==> config.mk <==
export PLATFORM = asap7
export DESIGN_NAME = seven_seg_scan_ctrl
export DESIGN_NICKNAME = d
export VERILOG_FILES = /design/src/rtl/seven_seg_scan_ctrl.sv
export SDC_FILE = /design/constraint.sdc
export NUM_CORES = 1
export LEC_CHECK = 0
export BUFFER_PORTS_ARGS = -buffer_cell BUFx2_ASAP7_75t_R
export CAP_MARGIN = 0
export CORE_MARGIN = 1.2
export CORE_UTILIZATION = 55
export CORNER = WC
export CTS_BUF_LIST = BUFx4_ASAP7_75t_R BUFx8_ASAP7_75t_R
export CTS_CLUSTER_DIAMETER = 15
export DETAILED_ROUTE_END_ITERATION = 12
export GPL_TIMING_DRIVEN = 0
export PLACE_DENSITY = 0.87
export SKIP_CTS_REPAIR_TIMING = 1
export SLEW_MARGIN = 20
export SYNTH_ARGS = -nofsm -noshare
export SYNTH_HDL_FRONTEND = slang
export SYNTH_SLANG_ARGS = --single-unit
==> constraint.sdc <==
# times in ps, capacitances in fF
create_clock -name clk -period 650 [get_ports clk]
set_input_delay 32.5 -clock clk [delete_from_list [all_inputs] [get_ports clk]]
set_output_delay 32.5 -clock clk [all_outputs]
set_load 0.5 [all_outputs]
==> src/rtl/seven_seg_scan_ctrl.sv <==
// Time-multiplexed scan controller for common-anode 7-segment digits sharing one registered
// hex decoder. Display values are double-buffered and only committed at frame boundaries.
module seven_seg_scan_ctrl #(
  parameter int unsigned NUM_DIGITS   = 4,
  parameter int unsigned REFRESH_DIV  = 50000,
  parameter int unsigned BLANK_CYCLES = 16
) (
  input  logic                    clk,
  input  logic                    reset_n,
  input  logic                    load,
  input  logic [4*NUM_DIGITS-1:0] value,
  input  logic [NUM_DIGITS-1:0]   digit_en,
  input  logic                    lzs_en,
  output logic [3:0]              num_out,
  output logic [NUM_DIGITS-1:0]   digit_sel_n,
  output logic                    frame_start
);

  localparam int unsigned IdxW = $clog2(NUM_DIGITS);
  localparam int unsigned CntW = $clog2(BLANK_CYCLES);
  localparam int unsigned PreW = (REFRESH_DIV > 1) ? $clog2(REFRESH_DIV) : 1;

  localparam logic [IdxW-1:0] IdxMax = IdxW'(NUM_DIGITS - 1);
  localparam logic [CntW-1:0] CntMax = CntW'(BLANK_CYCLES - 1);
  localparam logic [PreW-1:0] PreMax = PreW'(REFRESH_DIV - 1);

  typedef enum logic [0:0] {StBlank, StShow} state_e;
  typedef logic [NUM_DIGITS-1:0][3:0] nibbles_t;

  state_e                state_q, state_d;
  logic [IdxW-1:0]       idx_q, idx_d;
  logic [CntW-1:0]       cnt_q, cnt_d;
  logic [PreW-1:0]       pre_q, pre_d;
  logic                  start_q;

  nibbles_t              shd_val_q, shd_val_d;
  logic [NUM_DIGITS-1:0] shd_en_q, shd_en_d;
  logic                  shd_lzs_q, shd_lzs_d;
  logic                  pending_q, pending_d;

  nibbles_t              frm_val_q, frm_val_d;
  logic [NUM_DIGITS-1:0] frm_en_q, frm_en_d;
  logic                  frm_lzs_q, frm_lzs_d;

  logic [3:0]            num_q, num_d;
  logic [NUM_DIGITS-1:0] sel_n_q, sel_n_d;
  logic                  fs_q, fs_d;

  logic                  entry;
  logic [NUM_DIGITS-1:0] supp;
  logic [NUM_DIGITS-1:0] dark;

  // A digit is suppressed while it and every digit above it hold zero; digit 0 never is.
  always_comb begin
    logic zero_above;
    zero_above = 1'b1;
    supp       = '0;
    for (int i = NUM_DIGITS - 1; i >= 1; i--) begin
      zero_above = zero_above & (frm_val_q[i] == 4'h0);
      supp[i]    = frm_lzs_q & zero_above;
    end
  end

  assign dark = ~frm_en_q | supp;

  always_comb begin
    state_d   = state_q;
    idx_d     = idx_q;
    cnt_d     = cnt_q;
    pre_d     = pre_q;
    shd_val_d = shd_val_q;
    shd_en_d  = shd_en_q;
    shd_lzs_d = shd_lzs_q;
    pending_d = pending_q;
    frm_val_d = frm_val_q;
    frm_en_d  = frm_en_q;
    frm_lzs_d = frm_lzs_q;
    num_d     = num_q;
    sel_n_d   = sel_n_q;
    fs_d      = 1'b0;
    entry     = 1'b0;

    unique case (state_q)
      StBlank: begin
        if (start_q) begin
          // First edge out of reset acts as the idx-0 BLANK entry.
          entry = 1'b1;
        end else if (cnt_q == CntMax) begin
          state_d = StShow;
          cnt_d   = '0;
          sel_n_d = '1;
          if (!dark[idx_q]) begin
            sel_n_d[idx_q] = 1'b0;
          end
        end else begin
          cnt_d = cnt_q + 1'b1;
        end
      end
      StShow: begin
        if (pre_q == PreMax) begin
          state_d = StBlank;
          pre_d   = '0;
          idx_d   = (idx_q == IdxMax) ? '0 : idx_q + 1'b1;
          entry   = 1'b1;
        end else begin
          pre_d = pre_q + 1'b1;
        end
      end
    endcase

    if (entry) begin
      sel_n_d = '1;
      if (idx_d == '0) begin
        fs_d = 1'b1;
        if (pending_q) begin
          frm_val_d = shd_val_q;
          frm_en_d  = shd_en_q;
          frm_lzs_d = shd_lzs_q;
          pending_d = 1'b0;
        end
      end
      num_d = frm_val_d[idx_d];
    end

    // A load on the commit edge lands after the commit and stays pending.
    if (load) begin
      shd_val_d = value;
      shd_en_d  = digit_en;
      shd_lzs_d = lzs_en;
      pending_d = 1'b1;
    end
  end

  always_ff @(posedge clk or negedge reset_n) begin
    if (!reset_n) begin
      state_q   <= StBlank;
      idx_q     <= '0;
      cnt_q     <= '0;
      pre_q     <= '0;
      start_q   <= 1'b1;
      shd_val_q <= '0;
      shd_en_q  <= '0;
      shd_lzs_q <= 1'b0;
      pending_q <= 1'b0;
      frm_val_q <= '0;
      frm_en_q  <= '0;
      frm_lzs_q <= 1'b0;
      num_q     <= 4'h0;
      sel_n_q   <= '1;
      fs_q      <= 1'b0;
    end else begin
      state_q   <= state_d;
      idx_q     <= idx_d;
      cnt_q     <= cnt_d;
      pre_q     <= pre_d;
      start_q   <= 1'b0;
      shd_val_q <= shd_val_d;
      shd_en_q  <= shd_en_d;
      shd_lzs_q <= shd_lzs_d;
      pending_q <= pending_d;
      frm_val_q <= frm_val_d;
      frm_en_q  <= frm_en_d;
      frm_lzs_q <= frm_lzs_d;
      num_q     <= num_d;
      sel_n_q   <= sel_n_d;
      fs_q      <= fs_d;
    end
  end

  assign num_out     = num_q;
  assign digit_sel_n = sel_n_q;
  assign frame_start = fs_q;

  a_one_anode: assert property (@(posedge clk) disable iff (!reset_n) $onehot0(~digit_sel_n));

endmodule

==> reports/metrics.cfg, run 1 <==
[timing]
slew_headroom = 0.700
fin_ws_ps = 78.4
hold_viol = 0
min_period_ps = 572
clock.fmax_mhz = 1750
drv_slew = 0
setup_viol = 0
fin_crit_sh = 0.879
setup_tns_ps = 0
rsz0062_at_grt = no
finClkSkew_ps = 6.07
tightest_slew_ps = 95.9

[finish]
seq_area_um2 = 28.8
antenna_cells = 0
drive_gt1_frac = 0.371
nNetsFinal = 561
multi_input_area_um2 = 25.3
fillers = 492
area_growth_pct = 23.3
final_cell_mix = BUFx2, DFFASRHQNx1, TIEHIx1
final_common_cell = BUFx2

[pwr]
vdd_drop_max_v = 0.00270
leakage_uw = 0.651
power_density_mw_per_mm2 = 5090

[worst_hold_path]
hp-class = primary input to flip-flop

[placed_design]
port_buffers = 31
dp_hpwl_um = 782
place_worst_setup_slack_ps = 88.7
globalplace.congestion = 0.599

[detailed_routing]
finalWirelength_um = 1080
wl_m4_um = 99
dr.pass1.iters = 4
m2_length_um = 371
wl_per_cell_um = 1.75
dr_wl_m3_um = 572
ant_nets = 0
first_iter_violations = 56
top_layer_used = M5
routed_via_density = 6.43
vias = 3958
drc = 0

[logic_synthesis]
synth-main-ff-cell = DFFASRHQNx1
synth_area_um2 = 57.2
async_reset_ff_frac = 1.00
synth_cell_types = 36
yosysTopAreaCellShare = 0.504
yosysSeqAreaShare = 0.504
yosys_warnings = 1
syn_inst = 371
synth_area_leader_cell = DFFASRHQNx1
ys_top_cells_by_area = DFFASRHQNx1, AND2x2, AO21x1, NOR2x1, AOI21x1
synth.avg_cell_area_um2 = 0.154
ys_seq_elements = 76

[clock_network]
cts-root-buf = BUFx4
cts_buffers = 9
cts_tree = built
numClockSinks = 76
clock_latency_ps = 93
clock_path_buffers = 2
clk_pin_slew_ps = 38
htreeDepth = 3

[grt]
track_usage = 0.0784
grt_max_degree = 35
overflow = 0
grt_first_pass_wirelength_um = 1670
first_global_vias = 3675

[worst_setup_path]
critPathMaxStageDelay_ps = 128
critical_path.top_delay_family = simple AND/OR/NAND/NOR gates
crit_slowest_cell = DFFASRHQNx1
path_cells = OR5x2 > OR4x2 > OR2x2 > OR5x1 > XOR2x2 > AND2x2
arrival_ps = 636
endpoint_kind = flip-flop
crit_buf_inv = 0
critPathLaunchType = flip-flop
critPathRequiredTime_ps = 714
worst-path-max-fanout = 6
critical_path_class = flip-flop to flip-flop

[run]
maxCapViolations = 0

[floorplan]
die_area_um2 = 159
row_count = 37
die_h_um = 12.6
die_w_um = 12.6
initial_core_util = 0.567
io_pins = 33
core_area_um2 = 101

[outcome]
run_status = finished clean

[worst paths after layout]
| check | to | depth (start not counted) | startpoint | slack [ps] |
|---|---|---|---|---|
| max | pre_q[15] | 6 | state_q | 78 |
| min | shd_val_q[10] | 5 | value[10] | 9 |
| max reg2reg | pre_q[15] | 6 | state_q | 78 |
| min reg2reg | frm_val_q[0] | 1 | frm_val_q[0] | 82 |
| max in group asynchronous | digit_sel_n[0] | 4 | reset_n | 569 |
| min in group asynchronous | digit_sel_n[2] | 4 | reset_n | 11 |
[state kept, by name, indices dropped and copies added, names as in the netlist]
register     cells
pending_q        1
shd_en_q         4
frm_en_q         4
frm_lzs_q        1
idx_q            2
frame_start      1
state_q          1
start_q          1
pre_q           16
shd_lzs_q        1
frm_val_q       16
num_out          4
cnt_q            4
digit_sel_n      4
shd_val_q       16
[worst reg2reg max path, delay by kind of cell, from the launching register on]
kind	cells	stage delay, ps
DFF	1	128
xor gates and xnor gates	1	56
and+or+nand+nor	5	360
[cells in the mapped netlist (2+ instances only)]
library cell	number
AO221x1	6
AO21x1	30
AO22x1	3
XNOR2x2	5
OA21x2	19
OR2x2	11
AOI22x1	4
AND2x2	32
AND3x1	7
INVx1	36
OR3x1	12
BUFx6f	2
OR5x1	4
OAI21x1	7
BUFx3	2
AOI21x1	17
NOR3x1	3
NAND2x1	16
NOR2x1	28
AND4x1	3
AND5x1	6
XOR2x2	8
OR4x1	4
OA31x2	4
BUFx2	11
DFFASRHQNx1	76
OA211x2	6
[area by class of cell]
class	count	share of cell area
Clock inverter	6	0.00683
Multi-Input combinational cell	241	0.359
Buffer	16	0.0197
Clock buffer	10	0.0145
Tap cell	74	0.0306
Sequential cell	76	0.409
Inverter	36	0.0224
Timing Repair Buffer	80	0.0902
Tie cell	77	0.0478
[cell families (layout without fill, tap and decap cells)]
family | after synthesis | in the layout | synth area share
and+or+nand+nor | 130 | 130 | 0.212
DFF | 76 | 76 | 0.504
AOI/OAI and AO/OA | 98 | 98 | 0.194
xor gates and xnor gates | 13 | 13 | 0.0365
other | 2 | 77 | 0.00153
buffers and inverters | 52 | 148 | 0.0518
[power breakdown]
part / switching (µW) / total (µW) / leakage (µW) / internal (µW)
Combinational: 57.2 / 129 / 0.445 / 71.1
Clock: 38.7 / 63.7 / 0.0239 / 25.0
Sequential: 28.7 / 166 / 0.183 / 137
[routing by layer]
| layer | vias up | GRT usage |
|---|---|---|
| M3 | 223 | 0.162 |
| M1 | 1519 | - |
| M6 | 0 | 0 |
| M7 | - | 0 |
| M2 | 2187 | 0.173 |
| M5 | 0 | 0.0271 |
| M4 | 29 | 0.0209 |
[per-stage QoR]
step | area, µm² | hold WS [ps] | total power [µW] | cells | util
2_1_floorplan | 60.4 | -10.3 | 268 | 446 | -
3_3_place_gp | 64.9 | 67.0 | 288 | 551 | 0.643
3_5_place_dp | 65.5 | 45.1 | 293 | 553 | 0.650
4_1_cts | 67.0 | -60.1 | 355 | 569 | 0.664
5_1_grt | 70.5 | 4.61 | 371 | 616 | 0.698
6_report | 70.5 | 8.57 | 358 | 616 | 0.698
(Power assumes the default switching activity.)
==> inputs of run 2 (changes only) <==
Settings changed: CORE_ASPECT_RATIO from default to 1.1.
==> run 2 against run 1 <==
Net effect:
- core utilization decreased by 0.45 points
- count of clock-buffer cells in the layout unchanged
- via count did not move
- final cell count is 0.65% higher
- routed wire length is 1.5% lower
- final area rose by 0.25%
- register-to-register slack improved by 6 ps
- die area is essentially flat
- sequential power hardly changed
==> reports/metrics.cfg, run 2 (synthesis gave the netlist of run 1 again) <==
[timing]
hold_viol = 0  ; unchanged
drv_slew = 0  ; unchanged
min_period_ps = 566  ; -5.85 ps
setup_tns_ps = 0  ; unchanged
rsz0062_at_grt = no
slew_headroom = 0.537  ; -0.164
clock.fmax_mhz = 1770  ; +1.0%
fin_crit_sh = 0.870  ; -0.00900
setup_viol = 0  ; unchanged
tightest_slew_ps = 148  ; +52.4 ps
finClkSkew_ps = 6.25  ; +0.183 ps

[finish]
antenna_cells = 0  ; unchanged
nNetsFinal = 561  ; unchanged
final_cell_mix = BUFx2, DFFASRHQNx1, TIEHIx1
fillers = 517  ; +5.1%
reg_top3 = frm_val_q x16, pre_q x16, shd_val_q x16
stdcell_count = 620  ; +0.65%
area_growth_pct = 23.6
utilization = 0.694  ; -0.00448
final_common_cell = BUFx2
drive_gt1_frac = 0.371  ; unchanged

[pwr]
vdd_drop_max_v = 0.00182  ; -33%
leakage_uw = 0.653  ; +0.20%
power_density_mw_per_mm2 = 5080  ; about the same

[floorplan]
die_h_um = 13.1  ; +4.0%
row_count = 39  ; +5.4%
core_area_um2 = 102  ; +0.90%
die_w_um = 12.1  ; -3.8%
initial_core_util = 0.562  ; -0.00503
die_area_um2 = 159  ; about the same
io_pins = 33  ; unchanged

[clock_network]
cts_tree = built
clk_pin_slew_ps = 36  ; -2 ps
clock_latency_ps = 94  ; about the same
htreeDepth = 3  ; unchanged
cts_buffers = 9  ; unchanged
clock_path_buffers = 2  ; unchanged
cts-root-buf = BUFx4
numClockSinks = 76  ; unchanged

[grt]
track_usage = 0.0821  ; +0.00379
use_m4 = 0.0285  ; +0.00763
grt_first_pass_wirelength_um = 1680  ; +0.72%
grt_max_degree = 34  ; -2.9%
use_m3 = 0.175  ; +0.0123
overflow = 0  ; unchanged
grt_use_m2 = 0.170  ; -0.00270
top_usage_layer = M3
first_global_vias = 3566  ; -3.0%

[placed_design]
port_buffers = 31  ; unchanged
dp_hpwl_um = 775  ; -0.96%
globalplace.congestion = 0.591  ; -1.4%
dp_cells = 557  ; +0.72%

[detailed_routing]
dr.pass1.iters = 4  ; unchanged
wl_per_cell_um = 1.71  ; -2.1%
m2_length_um = 342  ; -7.8%
dr_wl_m3_um = 576  ; +0.70%
first_iter_violations = 158  ; +180%
finalWirelength_um = 1060  ; -1.5%
drc = 0  ; unchanged
vias = 3958  ; unchanged
routed_via_density = 6.38  ; -0.65%
wl_m4_um = 112  ; +13%
ant_nets = 0  ; unchanged

[worst_setup_path]
critical_path_class = flip-flop to flip-flop
endpoint_kind = flip-flop
critPathRequiredTime_ps = 716  ; +2 ps
arrival_ps = 632  ; -4 ps
critPathLaunchType = flip-flop
worst-path-max-fanout = 6  ; unchanged

[outcome]
run_status = finished clean

[run]
maxCapViolations = 0  ; unchanged

[worst_hold_path]
hp-class = primary input to async pin

[run 2: cell types whose count changed in the layout (fill, tap and decap cells not counted)]
cell   before  now
INVx6       0    1
INVx4       2    0
BUFx8       0    1
BUFx4      11   10
INVx3       2    4
INVx5       1    0
[run 2: metrics by stage]
stage / hold WS [ps] / setup slack [ps] / area (µm²) / power (µW)
after floorplan: -10.3 / 115 / 60.4 / 268
after CTS: -54.7 / 82.4 / 67.2 / 356
after global routing: 0.926 / 72.6 / 70.6 / 373
after global placement: 67.1 / 92.8 / 65.0 / 288
final: 3.68 / 84.2 / 70.6 / 359
after detailed placement: 54.4 / 88.5 / 65.6 / 292
[run 2: report_power, final]
part,internal [µW],switching (µW)
clock network,26.8,38.5
logic,71.1,57.4
registers,137,27.5
total,235,123
[run 2: layout make-up]
cell class / count / area, µm² / area share
clock buffers: 10 / 1.09 / 0.0155
tie cells: 77 / 3.37 / 0.0477
clock inverters: 6 / 0.467 / 0.00661
flip-flops and latches: 76 / 28.8 / 0.408
multi-input cells: 241 / 25.3 / 0.358
plain buffers: 16 / 1.39 / 0.0196
well taps: 78 / 2.27 / 0.0322
repair buffers: 80 / 6.36 / 0.0900
inverters: 36 / 1.57 / 0.0223
[run 2: path summary, 6_finish.rpt]
kind                            slack (ps)         start              to  cells past startpoint
worst min-delay path                     4       reset_n         start_q                      4
worst max register to register          84       state_q       pre_q[15]                      6
max in group asynchronous              529       reset_n  digit_sel_n[1]                      4
worst min register to register          80  frm_val_q[0]    frm_val_q[0]                      1
worst max-delay path                    84       state_q       pre_q[15]                      6
min in group clk                         5     value[10]   shd_val_q[10]                      5
[run 2: per-layer routing]
metal	up-vias	part of all wire
M6	2	0
M7	-	0.00094
M2	2150	0.32
M3	251	0.54
M4	34	0.11
M1	1519	-
M5	2	0.026
[run 2: worst max-delay path: stages (launching register included)]
cell	delay, ps
DFFASRHQNx1	126
OR5x2	111
OR4x2	84
OR2x2	50
OR5x1	82
XOR2x2	55
AND2x2	28
==> inputs of run 3 (changes only) <==
Settings changed: CORE_MARGIN 1.2 to default.
==> run 3 against run 2 <==
Net effect:
- power shrank 0.94%
- register-to-register slack better by 2 ps
- sequential power hardly changed
- setup slack better by 2.4 ps
- core utilization shrank 0.19 points
- critical endpoint unchanged
- largest power group unchanged
==> reports/metrics.cfg, run 3 (synthesis gave the netlist of run 1 again) <==
[finish]
multi_input_area_um2 = 25.3  ; unchanged
area_growth_pct = 23.2
antenna_cells = 0  ; unchanged
reg_top3 = frm_val_q x16, pre_q x16, shd_val_q x16
drive_gt1_frac = 0.371  ; unchanged
nNetsFinal = 561  ; unchanged
fillers = 525  ; +1.5%
final_cell_mix = BUFx2, DFFASRHQNx1, TIEHIx1
final_common_cell = BUFx2
seq_area_um2 = 28.8  ; unchanged

[detailed_routing]
dr_wl_m3_um = 608  ; +5.6%
routed_via_density = 6.37  ; -0.15%
wl_m4_um = 85  ; -24%
dr.pass1.iters = 6  ; +2
top_layer_used = M5
m2_length_um = 366  ; +7.0%
wl_per_cell_um = 1.76  ; +3.0%
finalWirelength_um = 1090  ; +3.0%
ant_nets = 0  ; unchanged
vias = 3952  ; -0.15%
first_iter_violations = 76  ; -52%
drc = 0  ; unchanged

[clock_network]
cts_buffers = 9  ; unchanged
numClockSinks = 76  ; unchanged
htreeDepth = 3  ; unchanged
cts-root-buf = BUFx4
clock_path_buffers = 2  ; unchanged
cts_tree = built
clk_pin_slew_ps = 37  ; about the same
clock_latency_ps = 94  ; about the same

[floorplan]
core_area_um2 = 102  ; unchanged
die_w_um = 11.7  ; -3.3%
row_count = 39  ; unchanged
io_pins = 33  ; unchanged
die_h_um = 12.7  ; -3.1%
die_area_um2 = 149  ; -6.3%
initial_core_util = 0.562  ; unchanged

[timing]
rsz0062_at_grt = no
slew_headroom = 0.579  ; +0.0427
finClkSkew_ps = 6.22  ; -0.0319 ps
fin_crit_sh = 0.867  ; -0.00374
hold_viol = 0  ; unchanged
setup_tns_ps = 0  ; unchanged
min_period_ps = 563  ; -2.43 ps
whs_ps = 6.43  ; +2.75 ps
setup_viol = 0  ; unchanged
tightest_slew_ps = 135  ; -13.7 ps
drv_slew = 0  ; unchanged
clock.fmax_mhz = 1780  ; +0.43%

[pwr]
power_density_mw_per_mm2 = 5050  ; -0.68%
leakage_uw = 0.648  ; -0.67%
vdd_drop_max_v = 0.00202  ; +11%

[worst_setup_path]
worst_r2r_startpoint = pre_q[2]
ff2ff_setup_slack_ps = 87  ; +2 ps
worst-path-max-fanout = 6  ; unchanged
endpoint_kind = flip-flop
critical_path_class = flip-flop to flip-flop
arrival_ps = 627  ; -5 ps
startpoint = pre_q[2]
critPathLaunchType = flip-flop
critPathRequiredTime_ps = 713  ; -3 ps

[grt]
track_usage = 0.0878  ; +0.00567
grt_first_pass_wirelength_um = 1690  ; +0.59%
grt_max_degree = 35  ; +2.9%
first_global_vias = 3645  ; +2.2%
overflow = 0  ; unchanged

[worst_hold_path]
hp-class = primary input to flip-flop
min_from = value[10]

[outcome]
run_status = finished clean

[placed_design]
globalplace.congestion = 0.602  ; +1.8%
dp_hpwl_um = 794  ; +2.5%
port_buffers = 31  ; unchanged

[run]
maxCapViolations = 0  ; unchanged

run 3: through the flow:
step                      utilization  std cells  cell area (µm²)  total power (µW)  setup WS [ps]
final                           0.692        620             70.4               356           86.6
after global routing            0.692        620             70.4               369           77.2
after CTS                       0.658        573             67.0               352           86.4
after detailed placement        0.644        557             65.6               293           89.0
after global placement          0.638        555             65.0               288           93.1
after floorplan                     -        446             60.4               268            115
run 3: final cells by class:
type,instances,area share
Sequential cell,76,0.409
Multi-Input combinational cell,241,0.359
Timing Repair Buffer,80,0.0894
Tie cell,77,0.0478
Tap cell,78,0.0323
Inverter,36,0.0224
Buffer,16,0.0197
Clock buffer,9,0.0130
Clock inverter,7,0.00724
run 3: layer usage:
layer | vias to the layer above | GRT usage
M1 | 1519 | -
M2 | 2186 | 0.184
M3 | 212 | 0.189
M4 | 35 | 0.0272
M5 | 0 | 0.0292
M6 | 0 | 0
M7 | - | 0
run 3: path summary, 6_finish.rpt:
kind | end | depth (start not counted)
max | pre_q[15] | 6
min | shd_val_q[10] | 5
max reg2reg | pre_q[15] | 6
min reg2reg | frm_val_q[0] | 1
max in group asynchronous | digit_sel_n[3] | 4
min in group asynchronous | num_out[0] | 4
run 3: worst max-delay path, cell delays in order (launching register included):
cell and delay (ps):
DFFASRHQNx1 123, OR5x2 109, OR4x2 84, OR2x2 51, OR5x1 82, XOR2x2 55
AND2x2 28
run 3: power breakdown:
part           switching, µW  internal (µW)
clock network           38.0           22.8
logic                   58.0           71.0
registers               28.2            137
total                    124            231
